**config.mk**
```make
export PLATFORM = ihp-sg13g2
export DESIGN_NAME = psg_frame_sequencer
export DESIGN_NICKNAME = d
export VERILOG_FILES = /design/src/rtl/psg_frame_sequencer.sv
export SDC_FILE = /design/constraint.sdc
export NUM_CORES = 1
export LEC_CHECK = 0
export BUFFER_PORTS_ARGS = -buffer_cell sg13g2_buf_2
export CORE_AREA = 18 18 119 122
export CTS_CLUSTER_DIAMETER = 60
export DETAILED_ROUTE_END_ITERATION = 10
export DIE_AREA = 0 0 137 140
export GPL_TIMING_DRIVEN = 0
export HOLD_SLACK_MARGIN = 0.06
export PLACE_DENSITY = 0.68
export SLEW_MARGIN = 20
export SYNTH_ARGS = -nofsm -noshare
export SYNTH_HDL_FRONTEND = slang
export SYNTH_SLANG_ARGS = --single-unit
```
**constraint.sdc**
```tcl
create_clock -name clk_i -period 1.2 [get_ports clk_i]
set_input_delay 0.12 -clock clk_i [delete_from_list [all_inputs] [get_ports clk_i]]
set_output_delay 0.12 -clock clk_i [all_outputs]
set_load 0.03 [all_outputs]
```
**src/rtl/psg_frame_sequencer.sv**
```systemverilog
// -----------------------------------------------------------------------------
// psg_frame_sequencer
//
// Frame sequencer for the PSG output path. A frame is FRAME_LAST+1 clocks long.
// The block:
//   * generates the select count for the channel summer and its channel mux;
//   * double-buffers the channel output-enable mask, so the active mask only
//     changes at a frame boundary (or at any edge while idle);
//   * captures the summed result once per frame, at the end of count 4, into a
//     one-entry valid/ready buffer, and flags a capture that finds the buffer
//     full as an overrun.
//
// Optional feature (macro PSG_SEQ_OVRCNT_EN):
//   defined   - ovr_cnt_o is a saturating 8-bit count of dropped samples,
//               cleared only by rst_i.
//   undefined - no counter is built and ovr_cnt_o is tied to 8'd0.
//
// Ports:
//   clk_i      in   1  master clock
//   rst_i      in   1  asynchronous active-high reset
//   en_i       in   1  run request, sampled at idle and at frame end
//   cfg_we_i   in   1  output-mask write strobe
//   cfg_dat_i  in   4  new output-enable mask (bit n = channel n)
//   cnt_o      out  8  select count to the summer
//   ch_sel_o   out  2  channel-mux select (always cnt_o[1:0])
//   outctrl_o  out  4  active output-enable mask
//   sum_i      in  22  summed output from the summer
//   smp_o      out 22  captured frame sample
//   smp_vld_o  out  1  sample valid
//   smp_rdy_i  in   1  downstream ready
//   ovr_o      out  1  sticky overrun flag
//   ovr_clr_i  in   1  clears ovr_o (a same-edge overrun wins)
//   ovr_cnt_o  out  8  overrun count
//   busy_o     out  1  high while running
// -----------------------------------------------------------------------------
module psg_frame_sequencer #(
   parameter logic [7:0] FRAME_LAST = 8'd255
) (
   input  logic        clk_i,
   input  logic        rst_i,
   input  logic        en_i,
   input  logic        cfg_we_i,
   input  logic [3:0]  cfg_dat_i,
   output logic [7:0]  cnt_o,
   output logic [1:0]  ch_sel_o,
   output logic [3:0]  outctrl_o,
   input  logic [21:0] sum_i,
   output logic [21:0] smp_o,
   output logic        smp_vld_o,
   input  logic        smp_rdy_i,
   output logic        ovr_o,
   input  logic        ovr_clr_i,
   output logic [7:0]  ovr_cnt_o,
   output logic        busy_o
);

   typedef enum logic [0:0] {
      ST_IDLE = 1'b0,
      ST_RUN  = 1'b1
   } state_t;

   state_t      state_r;
   logic [7:0]  cnt_r;
   logic [1:0]  ch_sel_r;
   logic        busy_r;
   logic [3:0]  pend_r;
   logic [3:0]  outctrl_r;
   logic [21:0] smp_r;
   logic        vld_r;
   logic        ovr_r;

   logic [3:0]  pend_nxt_s;
   logic [7:0]  cnt_inc_s;
   logic        run_s;
   logic        wrap_s;
   logic        capture_s;
   logic        xfer_s;
   logic        drop_s;

   // Frame-position decodes and the pending-mask next value (write bypass).
   always_comb begin
      pend_nxt_s = pend_r;
      if (cfg_we_i) begin
         pend_nxt_s = cfg_dat_i;
      end else begin
         pend_nxt_s = pend_r;
      end
      cnt_inc_s = cnt_r + 8'd1;
      run_s     = (state_r == ST_RUN);
      wrap_s    = run_s && (cnt_r == FRAME_LAST);
      // sum_i is final during count 4, so it is sampled on the edge ending it.
      capture_s = run_s && (cnt_r == 8'd4);
      xfer_s    = vld_r && smp_rdy_i;
      // A capture only loses data when the old sample is not leaving this edge.
      drop_s    = capture_s && vld_r && !smp_rdy_i;
   end

   // Run/idle FSM with the registered count, channel select and busy flag.
   always_ff @(posedge clk_i or posedge rst_i) begin
      if (rst_i) begin
         state_r  <= ST_IDLE;
         cnt_r    <= 8'd0;
         ch_sel_r <= 2'd0;
         busy_r   <= 1'b0;
      end else begin
         case (state_r)
            ST_IDLE: begin
               // The entry cycle is already count 0 of the first frame.
               cnt_r    <= 8'd0;
               ch_sel_r <= 2'd0;
               if (en_i) begin
                  state_r <= ST_RUN;
                  busy_r  <= 1'b1;
               end else begin
                  state_r <= ST_IDLE;
                  busy_r  <= 1'b0;
               end
            end
            ST_RUN: begin
               if (cnt_r == FRAME_LAST) begin
                  // en_i only matters here, so frames always complete.
                  cnt_r    <= 8'd0;
                  ch_sel_r <= 2'd0;
                  if (en_i) begin
                     state_r <= ST_RUN;
                     busy_r  <= 1'b1;
                  end else begin
                     state_r <= ST_IDLE;
                     busy_r  <= 1'b0;
                  end
               end else begin
                  cnt_r    <= cnt_inc_s;
                  ch_sel_r <= cnt_inc_s[1:0];
                  state_r  <= ST_RUN;
                  busy_r   <= 1'b1;
               end
            end
            default: begin
               state_r  <= ST_IDLE;
               cnt_r    <= 8'd0;
               ch_sel_r <= 2'd0;
               busy_r   <= 1'b0;
            end
         endcase
      end
   end

   // Output-mask double buffer: active mask loads while idle and at frame wrap.
   always_ff @(posedge clk_i or posedge rst_i) begin
      if (rst_i) begin
         pend_r    <= 4'd0;
         outctrl_r <= 4'd0;
      end else begin
         pend_r <= pend_nxt_s;
         if (!run_s || wrap_s) begin
            outctrl_r <= pend_nxt_s;
         end else begin
            outctrl_r <= outctrl_r;
         end
      end
   end

   // One-entry sample buffer and sticky overrun flag.
   always_ff @(posedge clk_i or posedge rst_i) begin
      if (rst_i) begin
         smp_r <= 22'd0;
         vld_r <= 1'b0;
         ovr_r <= 1'b0;
      end else begin
         if (capture_s) begin
            if (!vld_r || smp_rdy_i) begin
               // Empty, or the old sample leaves on this same edge.
               smp_r <= sum_i;
               vld_r <= 1'b1;
            end else begin
               // Full and stalled: keep the old sample, drop the new one.
               smp_r <= smp_r;
               vld_r <= 1'b1;
            end
         end else if (xfer_s) begin
            vld_r <= 1'b0;
         end else begin
            vld_r <= vld_r;
         end

         if (drop_s) begin
            ovr_r <= 1'b1;
         end else if (ovr_clr_i) begin
            ovr_r <= 1'b0;
         end else begin
            ovr_r <= ovr_r;
         end
      end
   end

`ifdef PSG_SEQ_OVRCNT_EN
   logic [7:0] ovr_cnt_r;

   // Saturating dropped-sample counter; only rst_i clears it.
   always_ff @(posedge clk_i or posedge rst_i) begin
      if (rst_i) begin
         ovr_cnt_r <= 8'd0;
      end else if (drop_s && (ovr_cnt_r != 8'd255)) begin
         ovr_cnt_r <= ovr_cnt_r + 8'd1;
      end else begin
         ovr_cnt_r <= ovr_cnt_r;
      end
   end

   assign ovr_cnt_o = ovr_cnt_r;
`else
   assign ovr_cnt_o = 8'd0;
`endif

   assign cnt_o     = cnt_r;
   assign ch_sel_o  = ch_sel_r;
   assign busy_o    = busy_r;
   assign outctrl_o = outctrl_r;
   assign smp_o     = smp_r;
   assign smp_vld_o = vld_r;
   assign ovr_o     = ovr_r;

endmodule

```
==> results of run 1 <==
==> cell families (layout without fill, tap and decap cells) <==
kind of cell	after synthesis	count (layout)	synth area share, %
multiplexers	30	30	18.2
AND/OR/NAND/NOR	23	23	7.20
AO/OA/AOI/OAI	2	2	0.605
flip-flops	41	41	67.0
XOR/XNOR	7	7	3.39
buffers and inverters	14	135	3.39
other	1	8	0.242
==> power groups by stage <==
stage | Clock (W) | Combinational, W | Sequential (W)
6_report | 0.000606 | 0.000199 | 0.00187
2_1_floorplan | 0 | 0.0000641 | 0.00193
3_5_place_dp | 0 | 0.000189 | 0.00189
5_1_grt | 0.000696 | 0.000215 | 0.00187
4_1_cts | 0.000634 | 0.000192 | 0.00187
3_3_place_gp | 0 | 0.000181 | 0.00189
==> per-layer routing <==
metal / up-vias / wire [um]
Metal1: 670 / -
Metal2: 503 / 3240
Metal3: 6 / 3090
Metal4: 2 / 16
Metal5: - / 7
==> Yosys cell counts <==
library cell | instances | share of area, %
sg13g2_dfrbpq_1 | 41 | 67
sg13g2_mux2_1 | 30 | 18
sg13g2_buf_1 | 10 | 2.4
sg13g2_and2_1 | 6 | 1.8
sg13g2_xnor2_1 | 6 | 2.9
sg13g2_nand2_1 | 3 | 0.73
sg13g2_nand2b_1 | 3 | 0.91
sg13g2_nor2b_1 | 3 | 0.91
sg13g2_buf_2 | 2 | 0.61
sg13g2_inv_1 | 2 | 0.36
sg13g2_nand3_1 | 2 | 0.61
sg13g2_nand4_1 | 2 | 0.73
sg13g2_o21ai_1 | 2 | 0.61
sg13g2_and4_2 | 1 | 0.54
sg13g2_nor2_1 | 1 | 0.24
sg13g2_nor2b_2 | 1 | 0.42
sg13g2_nor3_1 | 1 | 0.30
sg13g2_tielo | 1 | 0.24
sg13g2_xor2_1 | 1 | 0.48
==> state kept, by name, summed over array words and instances, names as in the netlist <==
name,flops
outctrl_o,4
smp_vld_o,1
ovr_o,1
smp_o,22
ch_sel_o,1
pend_r,4
busy_o,1
cnt_o,7
==> repair_timing <==
| item | 4_1_cts | 5_1_grt |
|---|---|---|
| endpoints found under the setup margin | 27 | 26 |
| gates resized for setup | 13 | 3 |
| pin swaps | 2 | 4 |
| hold buffers | 1 | 5 |
| setup buffers | 12 | 9 |
| hold endpoints to repair | 1 | 5 |
==> cell type report <==
type | instances | area, um2 | area share (%)
Sequential cell | 41 | 2020 | 47.5
Clock inverter | 7 | 38.1 | 0.897
Inverter | 2 | 10.9 | 0.256
Timing Repair Buffer | 105 | 1010 | 23.9
Clock buffer | 9 | 131 | 3.07
Tie cell | 8 | 58.1 | 1.37
Multi-Input combinational cell | 62 | 887 | 20.9
Buffer | 12 | 90.7 | 2.13
==> how the worst max path moves through the flow <==
stage	slack, ns	depth (start not counted)	to	startpoint
after floorplan	-0.03	4	outctrl_o[0]	cnt_o[1]
after global placement	-0.16	2	smp_vld_o	rst_i
after detailed placement	-0.41	7	smp_o[14]	busy_o
after CTS	-0.05	12	ovr_o	busy_o
after global routing	-0.09	8	smp_o[9]	busy_o
final	0.008	8	smp_o[16]	busy_o
==> metrics by stage <==
| stage | total power (W) | setup TNS, ns |
|---|---|---|
| after floorplan | 0.00200 | -0.128 |
| after global placement | 0.00208 | -8.59 |
| after detailed placement | 0.00208 | -7.36 |
| after CTS | 0.00270 | -0.0693 |
| after global routing | 0.00279 | -1.44 |
| final | 0.00268 | 0 |
==> results_tabular.tex, run 1 <==
\begin{tabular}{lr}
\hline
Metric & Value \\
\hline
\multicolumn{2}{l}{\textbf{Power and ir drop}} \\
\quad Largest voltage drop on the vdd net & approximately 4800 uV \\
\quad Total leakage power & 400 nW \\
\quad Combinational fraction of design power & 7.4\% \\
\quad Sequential share of power & 69.9\% \\
\quad Fraction of power consumed by the clock network & a little under a quarter \\
\quad PwrDens & 630 mW/mm2 \\
\quad Switching share of power & 16.2\% \\
\quad Internal power component & 0.00224 W \\
\quad Net load switching power & 0.000434 W \\
\multicolumn{2}{l}{\textbf{Synthesis}} \\
\quad Count of yosys warnings during synthesis & 1 \\
\quad Synth Cell Area & 0.00300 mm2 \\
\quad Fraction of the yosys area taken by sequential cells & 67.0\% \\
\quad Number of unique standard cell types used by synthesis & 19 \\
\quad Synth Register Bits & 41 \\
\quad Mapped Avg Cell Area & 25.4 um2 \\
\quad Synthesized instance count & 118 \\
\multicolumn{2}{l}{\textbf{Floorplanning}} \\
\quad I/O pins & 79 \\
\quad Starting density of the core & between 20\% and 30\% \\
\quad Core ar. & 0.0102 mm2 \\
\quad Site Rows & 27 \\
\quad Floorplan die height & 140 um \\
\quad X dimension of the die & $\sim$140 um \\
\quad Die Area & 0.0192 mm2 \\
\quad Number of well taps & 0 \\
\multicolumn{2}{l}{\textbf{Critical path}} \\
\quad Depth of the most critical reg-to-reg path & 8 \\
\quad Library cell contributing the largest single delay on the critical path & sg13g2\_dfrbpq\_2 \\
\quad Critical Path Max Stage Delay & approximately 0.2 ns \\
\quad Cell-by-cell listing of the critical path & buf\_8 > nor2b\_2 > nand4\_1 > buf\_1 > nor2b\_2 > buf\_2 > buf\_8 > mux2\_1 \\
\quad Endpoint of the worst-slack reg-to-reg timing path & smp\_o[16] \\
\quad Arrival time of data at the critical path endpoint & 1.30 ns \\
\quad Critical Path Start Type & register \\
\quad Req. time, crit path & 1.31 ns \\
\quad Worst-path maximum fanout & 8 \\
\quad CP bufs+invs & 4 \\
\quad Setup slack on the worst flop-to-flop path & 0.008 ns \\
\quad Classification of the worst setup path & register to register \\
\quad Reg-to-reg critical path startpoint & busy\_o \\
\quad Critical path endpoint category & register \\
\quad Largest delay contributor family on the critical path & buffers and inverters \\
\multicolumn{2}{l}{\textbf{Drt}} \\
\quad Via count normalized by instance count & roughly 4.8 \\
\quad Iteration-0 DRC count of the detailed router & between 50 and 60 \\
\quad Total length of routed wires & $\sim$6300 um \\
\quad Antenna viol nets, final & 0 \\
\quad Total number of vias & between 1000 and 1500 \\
\quad Average detailed-routed wire length per instance & $\sim$26 um \\
\quad Iteration count of the initial detailed-routing pass & 4 \\
\quad Count of unresolved DRC violations after routing & 0 \\
\multicolumn{2}{l}{\textbf{Placed design}} \\
\quad Placed instance count & 205 \\
\quad Post-DP HPWL & just under 5000 um \\
\quad Placed Area & 0.00376 mm2 \\
\quad Count of input and output buffers & 70 \\
\quad Placer Congestion & around 0.53 \\
\quad Worst slack after detailed placement & -0.409 ns \\
\multicolumn{2}{l}{\textbf{Clock tree}} \\
\quad Clock tree sinks & just over 40 \\
\quad Clk Tree Root Cell & sg13g2\_buf\_4 \\
\quad Clock buffer count from CTS & 9 \\
\quad CTS H-Tree Depth & 3 \\
\quad Worst-path clk slew & 0.04 ns \\
\quad Deepest clock path buffer count & 2 \\
\quad CTS tree & built \\
\quad Clock latency of the later-clocked register in the worst-skew pair & 0.23 ns \\
\multicolumn{2}{l}{\textbf{Global route}} \\
\quad Vias in the first global route & between 1000 and 1500 \\
\quad Metal3 Track Usage GR & about 8.1\% \\
\quad Global-route wire length before repair & 9420 um \\
\quad Most heavily used metal layer in global routing & Metal2 \\
\quad Sum of overflow across all layers after global routing & 0 \\
\quad GR Metal4 Demand/Resource & 0\% \\
\quad Initial antenna violation count & 0 \\
\quad Metal2 Usage GRT & 11.0\% \\
\quad Largest net degree at the start of global routing & 9 \\
\quad Total GRT Usage & between 4 and 5\% \\
\multicolumn{2}{l}{\textbf{Timing}} \\
\quad Max transition margin & roughly nine tenths \\
\quad Worst hold margin & 0.0815 ns \\
\quad Clock period minus worst slack & 1.19 ns \\
\quad Transition time of the tightest slew-check pin & 0.230 ns \\
\quad Total setup violations reported at the end of the flow & 0 \\
\quad Unrepaired setup endpoints after global routing & yes \\
\quad Period Utilization, post-route & 99.4\% \\
\quad Pins Over Slew Limit & 0 \\
\quad Fin worst setup slack & 0.00774 ns \\
\quad Total count of hold-check failures in the final report & 0 \\
\quad Number of max-fanout violations in the final report & 0 \\
\quad Maximum operating frequency & between 800 and 900 MHz \\
\quad Largest clock skew in the final design & 0.00545 ns \\
\multicolumn{2}{l}{\textbf{Layout}} \\
\quad Layout cell share with drive strength beyond 1 & between 30\% and 40\% \\
\quad Most frequent standard cell in the layout excluding fill and tap cells & sg13g2\_buf\_2 \\
\quad Number of standard cells in the final layout excluding fillers & 246 \\
\quad Design Area, Final & about 0.0042 mm2 \\
\quad Area growth from synthesis to final layout & 41.8\% \\
\quad Filler instances & 629 \\
\quad Commonest non-fill, non-tap cells in the layout & sg13g2\_buf\_2 (75), sg13g2\_dfrbpq\_1 (35), sg13g2\_buf\_1 (32) \\
\quad Core utilization of the finished layout & 41.5\% \\
\quad Inserted Diodes & 0 \\
\quad Net total in the final layout & between 200 and 300 \\
\multicolumn{2}{l}{\textbf{Outcome}} \\
\quad Outcome & completed \\
\multicolumn{2}{l}{\textbf{Worst hold path}} \\
\quad Hold Path Origin & sum\_i[2] \\
\quad Endpoint of the worst hold path & smp\_o[2] \\
\quad Number of stages on the worst hold path & 2 \\
\quad Worst hold path class & primary input to register \\
\multicolumn{2}{l}{\textbf{Run}} \\
\quad Maxcap violations & 0 \\
\hline
\end{tabular}
Note: power is estimated with default switching activity, not from simulation.
==> inputs of run 2 (changes only) <==
--- a/config.mk
+++ b/config.mk
@@ -8,11 +8,12 @@
 export BUFFER_PORTS_ARGS = -buffer_cell sg13g2_buf_2
 export CORE_AREA = 18 18 119 122
 export CTS_CLUSTER_DIAMETER = 60
+export CTS_CLUSTER_SIZE = 5
 export DETAILED_ROUTE_END_ITERATION = 10
 export DIE_AREA = 0 0 137 140
 export GPL_TIMING_DRIVEN = 0
 export HOLD_SLACK_MARGIN = 0.06
-export PLACE_DENSITY = 0.68
+export PLACE_DENSITY = 0.67
 export SLEW_MARGIN = 20
 export SYNTH_ARGS = -nofsm -noshare
 export SYNTH_HDL_FRONTEND = slang
==> run 2 against run 1 <==
Against the previous run:
- clock-buffer cell count unchanged
- utilization rose by 0.76 points
- global-route usage grew 0.052 points
- largest cell class unchanged
- hold slack got worse by 0.0025 ns
- total power rose by 1.2%
- highest routed layer is now Metal3
- sequential cell count unchanged
- critical path depth down 1
- register-to-register slack better by 0.04 ns
- critical endpoint is now smp_o[9]
- sequential share of layout area fell by 0.82 points
- routed wire length is 2.3% higher
==> results_tabular.tex, run 2 (synthesized netlist as in run 1, its figures left out) <==
\begin{tabular}{lr}
\hline
Metric & Value \\
\hline
\multicolumn{2}{l}{\textbf{Critical path}} \\
\quad Arrival time of data at the critical path endpoint & 1.26 ns \\
\quad Req. time, crit path & 1.31 ns \\
\quad Critical Path Start Type & register \\
\quad Classification of the worst setup path & register to register \\
\quad Worst-path maximum fanout & 8 \\
\quad Critical path endpoint category & register \\
\multicolumn{2}{l}{\textbf{Global route}} \\
\quad Total GRT Usage & under 10\% \\
\quad Sum of overflow across all layers after global routing & 0 \\
\quad Initial antenna violation count & 0 \\
\quad Vias in the first global route & 1318 \\
\quad Global-route wire length before repair & 9420 um \\
\quad Largest net degree at the start of global routing & 9 \\
\multicolumn{2}{l}{\textbf{Drt}} \\
\quad Antenna viol nets, final & 0 \\
\quad Iteration-0 DRC count of the detailed router & 41 \\
\quad Iteration count of the initial detailed-routing pass & 3 \\
\quad Via count normalized by instance count & 4.82 \\
\quad Average detailed-routed wire length per instance & between 20 and 30 um \\
\quad Total length of routed wires & 6500 um \\
\quad Total number of vias & 1176 \\
\quad Count of unresolved DRC violations after routing & 0 \\
\multicolumn{2}{l}{\textbf{Power and ir drop}} \\
\quad PwrDens & 627 mW/mm2 \\
\quad Largest voltage drop on the vdd net & $\sim$5000 uV \\
\quad Total leakage power & roughly 400 nW \\
\multicolumn{2}{l}{\textbf{Timing}} \\
\quad Number of max-fanout violations in the final report & 0 \\
\quad Largest clock skew in the final design & 0.00465 ns \\
\quad Total setup violations reported at the end of the flow & 0 \\
\quad Worst hold margin & 0.0790 ns \\
\quad Unrepaired setup endpoints after global routing & yes \\
\quad Pins Over Slew Limit & 0 \\
\quad Final total negative setup slack & 0 ns \\
\quad Max transition margin & slightly above 90\% \\
\quad Clock period minus worst slack & 1.15 ns \\
\quad Period Utilization, post-route & approximately 96\% \\
\quad Maximum operating frequency & approximately 870 MHz \\
\quad Transition time of the tightest slew-check pin & roughly 0.23 ns \\
\quad Total count of hold-check failures in the final report & 0 \\
\multicolumn{2}{l}{\textbf{Layout}} \\
\quad Most frequent standard cell in the layout excluding fill and tap cells & sg13g2\_buf\_2 \\
\quad Area growth from synthesis to final layout & 44.4\% \\
\quad Number of flip-flops under the largest register name & 22 \\
\quad Layout cell share with drive strength beyond 1 & 39.8\% \\
\quad Net total in the final layout & 271 \\
\quad Commonest non-fill, non-tap cells in the layout & sg13g2\_buf\_2 (73), sg13g2\_dfrbpq\_1 (34), sg13g2\_mux2\_1 (30) \\
\quad Inserted Diodes & 0 \\
\multicolumn{2}{l}{\textbf{Floorplanning}} \\
\quad Floorplan die height & roughly 140 um \\
\quad Core ar. & 0.0102 mm2 \\
\quad X dimension of the die & 137 um \\
\quad Site Rows & 27 \\
\quad Die Area & $\sim$0.019 mm2 \\
\quad Starting density of the core & 29.3\% \\
\quad I/O pins & 79 \\
\quad Number of well taps & 0 \\
\multicolumn{2}{l}{\textbf{Outcome}} \\
\quad Outcome & completed \\
\multicolumn{2}{l}{\textbf{Clock tree}} \\
\quad Clk Tree Root Cell & sg13g2\_buf\_4 \\
\quad Deepest clock path buffer count & 2 \\
\quad Worst-path clk slew & 0.05 ns \\
\quad Clock tree sinks & 41 \\
\quad CTS tree & built \\
\quad Clock buffer count from CTS & 9 \\
\quad Clock latency of the later-clocked register in the worst-skew pair & approximately 0.23 ns \\
\quad CTS H-Tree Depth & 3 \\
\multicolumn{2}{l}{\textbf{Placed design}} \\
\quad Placer Congestion & 0.537 \\
\quad Count of input and output buffers & 70 \\
\quad Post-DP HPWL & $\sim$5000 um \\
\multicolumn{2}{l}{\textbf{Run}} \\
\quad Maxcap violations & 0 \\
\multicolumn{2}{l}{\textbf{Worst hold path}} \\
\quad Worst hold path class & primary input to register \\
\hline
\end{tabular}
## run 2: cell types whose count changed in the layout (fill, tap and decap cells not counted), sizes merged
| cell | before | now |
|---|---|---|
| buf | 120 | 108 |
| dlygate4sd3 | 6 | 16 |
## run 2: path summary, 6_finish.rpt
check / endpoint / depth (start not counted) / startpoint / slack, ns
max: smp_o[9] / 7 / cnt_o[4] / 0.05
min: smp_o[18] / 2 / sum_i[18] / 0.08
max reg2reg: smp_o[9] / 7 / cnt_o[4] / 0.05
min reg2reg: ovr_o / 2 / ovr_o / 0.30
max in group asynchronous: ch_sel_o[0] / 4 / rst_i / 0.55
min in group asynchronous: pend_r[3] / 3 / rst_i / 0.32
## run 2: worst max-delay path, stage by stage (launching register included)
cell	delay [ns]
sg13g2_dfrbpq_2	0.21
sg13g2_nor3_1	0.12
sg13g2_nand4_1	0.14
sg13g2_buf_4	0.11
sg13g2_nor2b_2	0.09
sg13g2_buf_2	0.12
sg13g2_buf_8	0.09
sg13g2_mux2_1	0.16
## run 2: stage by stage
stage / area, um2 / std cells / power (W) / setup slack, ns / util (%)
4_1_cts: 4050 / 225 / 0.00271 / 0.00157 / 39.5
5_1_grt: 4330 / 244 / 0.00282 / -0.00825 / 42.3
6_report: 4330 / 244 / 0.00271 / 0.0493 / 42.3
3_3_place_gp: 3690 / 195 / 0.00208 / -0.204 / 36.1
2_1_floorplan: 3060 / 125 / 0.00200 / -0.0320 / -
3_5_place_dp: 3760 / 204 / 0.00208 / -0.413 / 36.7
## run 2: final cells by class
cell class                      instances  area, um2
Multi-Input combinational cell         62        884
Inverter                                2       10.9
Sequential cell                        41       2020
Clock inverter                          7       38.1
Tie cell                                8       58.1
Buffer                                 12        105
Clock buffer                            9        131
Fill cell                             633       5910
Timing Repair Buffer                  103       1080
## run 2: repair_timing
| item | in CTS | in global routing |
|---|---|---|
| resized for setup | 11 | 3 |
| gates cloned | 0 | 0 |
| pin swaps | 3 | 0 |
| setup endpoints to repair | 27 | 22 |
| endpoints found under the hold margin | 1 | 15 |
| hold buffers | 1 | 15 |
| setup buffers | 4 | 4 |
## run 2: metal layers
layer   vias to the layer above  part of all wire (%)  GRT usage, %  wire [um]
Metal1                      662                     -             -          -
Metal2                      514                    51          11.1       3330
Metal3                        0                    49          8.11       3170
Metal4                        0                     0             0          0
Metal5                        -                     0             0          0
## run 2: power by group
| part | switching (W) | internal (W) |
|---|---|---|
| registers | 0.0000148 | 0.00186 |
| clock network | 0.000327 | 0.000293 |
| logic | 0.000109 | 0.000110 |
==> inputs of run 3 (changes only) <==
--- a/config.mk
+++ b/config.mk
@@ -5,15 +5,16 @@
 export SDC_FILE = /design/constraint.sdc
 export NUM_CORES = 1
 export LEC_CHECK = 0
+export ABC_AREA = 1
 export BUFFER_PORTS_ARGS = -buffer_cell sg13g2_buf_2
-export CORE_AREA = 18 18 119 122
+export CORE_AREA = 18 18 123 126
 export CTS_CLUSTER_DIAMETER = 60
 export CTS_CLUSTER_SIZE = 5
 export DETAILED_ROUTE_END_ITERATION = 10
-export DIE_AREA = 0 0 137 140
+export DIE_AREA = 0 0 141 144
 export GPL_TIMING_DRIVEN = 0
 export HOLD_SLACK_MARGIN = 0.06
-export PLACE_DENSITY = 0.67
+export PLACE_DENSITY = 0.66
 export SLEW_MARGIN = 20
 export SYNTH_ARGS = -nofsm -noshare
 export SYNTH_HDL_FRONTEND = slang
==> run 3 against run 2 <==
Against the previous run:
- sequential share of layout area decreased by 5.1 points
- utilization increased by 1.5 points
- worst setup slack improved by 0.020 ns
- synthesized area increased by 6.5%
- final cell count increased by 34%
- register-to-register slack improved by 0.02 ns
- fmax increased by 1.7%
- via count increased by 35%
- clock-buffer cell count unchanged
==> results_tabular.tex, run 3 <==
\begin{tabular}{lr}
\hline
Metric & Value \\
\hline
\multicolumn{2}{l}{\textbf{Power and ir drop}} \\
\quad Combinational fraction of design power & under 10\% \\
\quad Sequential share of power & 68.6\% \\
\quad PwrDens & 555 mW/mm2 \\
\quad Total leakage power & 420 nW \\
\quad Fraction of power consumed by the clock network & between 20\% and 30\% \\
\quad Internal power component & 0.00223 W \\
\quad Net load switching power & 0.000455 W \\
\quad Switching share of power & between 10\% and 20\% \\
\quad Largest voltage drop on the vdd net & 3290 uV \\
\multicolumn{2}{l}{\textbf{Layout}} \\
\quad Layout cell share with drive strength beyond 1 & about a third \\
\quad Number of flip-flops under the largest register name & 22 \\
\quad Area taken by flip-flops and latches & 0.00202 mm2 \\
\quad Filler instances & between 600 and 700 \\
\quad Core utilization of the finished layout & 43.8\% \\
\quad Net total in the final layout & 353 \\
\quad Commonest non-fill, non-tap cells in the layout & sg13g2\_buf\_2 (73), sg13g2\_nand2\_1 (43), sg13g2\_dfrbpq\_1 (37) \\
\quad Area growth from synthesis to final layout & 52.0\% \\
\quad Most frequent standard cell in the layout excluding fill and tap cells & sg13g2\_buf\_2 \\
\quad Inserted Diodes & 0 \\
\quad Combined area of the multi-input logic cells & approximately 0.001 mm2 \\
\multicolumn{2}{l}{\textbf{Drt}} \\
\quad Average detailed-routed wire length per instance & 23.8 um \\
\quad Total length of routed wires & 7750 um \\
\quad Count of unresolved DRC violations after routing & 0 \\
\quad Via count normalized by instance count & 4.86 \\
\quad Metal4 Wirelength & 47 um \\
\quad Antenna viol nets, final & 0 \\
\quad Total routed wire length on the Metal2 layer & 4150 um \\
\quad Iteration count of the initial detailed-routing pass & 3 \\
\quad Iteration-0 DRC count of the detailed router & 31 \\
\quad Total number of vias & between 1500 and 2000 \\
\quad Metal3 WL & roughly 3600 um \\
\multicolumn{2}{l}{\textbf{Synthesis}} \\
\quad Most used DFF post-synth & sg13g2\_dfrbpq\_1 \\
\quad Synthesized instance count & 183 \\
\quad Synth Cell Area & 0.00319 mm2 \\
\quad Mapped Avg Cell Area & between 15 and 20 um2 \\
\quad Fraction of synthesized cell area taken by the top area cell type & 62.9\% \\
\quad Synth cell count leaders & sg13g2\_nand2\_1 (54), sg13g2\_dfrbpq\_1 (41), sg13g2\_nand3\_1 (32) \\
\quad Count of yosys warnings during synthesis & 1 \\
\quad Post-synth top area cell & sg13g2\_dfrbpq\_1 \\
\quad Synth Register Bits & 41 \\
\quad Top area cells in the synthesized netlist & sg13g2\_dfrbpq\_1 (63\%), sg13g2\_nand2\_1 (12\%), sg13g2\_nand3\_1 (9.1\%), sg13g2\_buf\_1 (2.7\%), sg13g2\_mux2\_1 (2.3\%) \\
\quad Most numerous cell in the Yosys netlist & sg13g2\_nand2\_1 \\
\quad Number of unique standard cell types used by synthesis & 19 \\
\quad Fraction of the yosys area taken by sequential cells & a little over three fifths \\
\multicolumn{2}{l}{\textbf{Run}} \\
\quad Maxcap violations & 0 \\
\multicolumn{2}{l}{\textbf{Floorplanning}} \\
\quad Number of well taps & 0 \\
\quad Floorplan die height & approximately 140 um \\
\quad Starting density of the core & between 20 and 30\% \\
\quad I/O pins & 79 \\
\quad Core ar. & 0.0111 mm2 \\
\quad X dimension of the die & approximately 140 um \\
\quad Die Area & 0.0203 mm2 \\
\quad Site Rows & 28 \\
\multicolumn{2}{l}{\textbf{Critical path}} \\
\quad Classification of the worst setup path & register to register \\
\quad Depth of the most critical reg-to-reg path & 6 \\
\quad Setup slack on the worst flop-to-flop path & 0.07 ns \\
\quad Critical path endpoint category & register \\
\quad Worst-path maximum fanout & 7 \\
\quad Req. time, crit path & 1.31 ns \\
\quad Reg-to-reg critical path startpoint & ch\_sel\_o[0] \\
\quad Arrival time of data at the critical path endpoint & 1.24 ns \\
\quad Critical Path Start Type & register \\
\quad Endpoint of the worst-slack reg-to-reg timing path & busy\_o \\
\multicolumn{2}{l}{\textbf{Timing}} \\
\quad Total count of hold-check failures in the final report & 0 \\
\quad Total setup violations reported at the end of the flow & 0 \\
\quad Pins Over Slew Limit & 0 \\
\quad Final total negative setup slack & 0 ns \\
\quad Worst hold margin & 0.0969 ns \\
\quad Max transition margin & 90.4\% \\
\quad Maximum operating frequency & 884 MHz \\
\quad Period Utilization, post-route & 94.3\% \\
\quad Unrepaired setup endpoints after global routing & yes \\
\quad Largest clock skew in the final design & around 0.005 ns \\
\quad Transition time of the tightest slew-check pin & between 0.2 and 0.25 ns \\
\quad Number of max-fanout violations in the final report & 0 \\
\quad Clock period minus worst slack & roughly 1.1 ns \\
\multicolumn{2}{l}{\textbf{Global route}} \\
\quad Global-route wire length before repair & 11900 um \\
\quad Largest net degree at the start of global routing & 9 \\
\quad Sum of overflow across all layers after global routing & 0 \\
\quad Total GRT Usage & 5.33\% \\
\quad Vias in the first global route & 1760 \\
\quad Initial antenna violation count & 0 \\
\multicolumn{2}{l}{\textbf{Clock tree}} \\
\quad CTS H-Tree Depth & 3 \\
\quad CTS tree & built \\
\quad Clock latency of the later-clocked register in the worst-skew pair & 0.23 ns \\
\quad Worst-path clk slew & 0.05 ns \\
\quad Deepest clock path buffer count & 2 \\
\quad Clock tree sinks & between 40 and 50 \\
\quad Clock buffer count from CTS & 9 \\
\quad Clk Tree Root Cell & sg13g2\_buf\_4 \\
\multicolumn{2}{l}{\textbf{Placed design}} \\
\quad Post-DP HPWL & 5830 um \\
\quad Placer Congestion & between 0.5 and 0.6 \\
\quad Count of input and output buffers & 70 \\
\multicolumn{2}{l}{\textbf{Worst hold path}} \\
\quad Number of stages on the worst hold path & 2 \\
\quad Hold Path Origin & cfg\_dat\_i[3] \\
\quad Worst hold path class & primary input to register \\
\quad Endpoint of the worst hold path & pend\_r[3] \\
\multicolumn{2}{l}{\textbf{Outcome}} \\
\quad Outcome & completed \\
\hline
\end{tabular}
[run 3: cell types whose count changed in the layout (fill, tap and decap cells not counted), sizes merged, moves of 2 or more]
cell,delta
buf,+14
nor3,+4
a21oi,+2
nand2,+52
inv,+8
nor2,+5
nand3,+30
xnor2,-6
nor2b,-2
mux2,-26
dlygate4sd3,+8
and2,-6
[run 3: worst max path at each step]
| stage | from | endpoint | slack (ns) | depth (start not counted) |
|---|---|---|---|---|
| 5_1_grt | busy_o | smp_o[8] | -0.03 | 9 |
| 2_1_floorplan | busy_o | smp_o[0] | 0.03 | 7 |
| 4_1_cts | busy_o | smp_o[1] | 0.02 | 8 |
| 6_report | ch_sel_o[0] | busy_o | 0.07 | 6 |
| 3_3_place_gp | rst_i | smp_o[12] | -0.22 | 2 |
| 3_5_place_dp | busy_o | smp_o[10] | -0.43 | 9 |
[run 3: what timing repair did]
item                                    CTS  global route
setup buffers                             7             7
pin swaps                                 3             6
endpoints found under the setup margin   30            26
hold buffers                             24             0
resized for setup                        14            27
hold endpoints to repair                 24             0
[run 3: metal layers]
metal,share of wire (%),track usage [%],vias up
Metal1,-,-,894
Metal4,0.61,0.111,0
Metal3,46,8.97,6
Metal5,0,0,-
Metal2,53,12.6,685
[run 3: layout make-up]
class / instances / share of cell area (%)
Buffer: 16 / 3.44
Clock buffer: 9 / 2.69
Clock inverter: 7 / 0.786
Inverter: 10 / 1.20
Multi-Input combinational cell: 114 / 21.2
Sequential cell: 41 / 41.6
Tie cell: 8 / 1.20
Timing Repair Buffer: 121 / 27.9
[run 3: power groups by stage]
stage          clock [W]  combinational (W)  sequential (W)
2_1_floorplan          0          0.0000575         0.00189
3_3_place_gp           0           0.000165         0.00186
3_5_place_dp           0           0.000173         0.00186
4_1_cts         0.000647           0.000222         0.00184
5_1_grt         0.000701           0.000243         0.00184
6_report        0.000623           0.000223         0.00184
[run 3: metrics by stage]
stage / cell area (um2) / total power [W] / cells / setup WS, ns
floorplan: 3240 / 0.00195 / 190 / 0.0264
finish: 4850 / 0.00269 / 326 / 0.0688
global placement: 3880 / 0.00203 / 260 / -0.218
CTS: 4660 / 0.00271 / 319 / 0.0183
detailed placement: 3970 / 0.00203 / 273 / -0.432
global route: 4850 / 0.00279 / 326 / -0.0346
[run 3: logic make-up after synthesis]
kind of cell	after synthesis	share of synthesized area (%)
mux	4	2.27
other cells	1	0.227
compound gates	4	1.14
buf+inv	27	6.03
flops	41	62.9
simple gates	106	27.4
[run 3: worst max-delay path, stage by stage (launching register included)]
cell,delay [ns]
sg13g2_dfrbpq_1,0.25
sg13g2_nand3_1,0.17
sg13g2_nor3_2,0.20
sg13g2_nand4_1,0.16
sg13g2_buf_4,0.11
sg13g2_nand2_1,0.05
sg13g2_nand2b_1,0.07
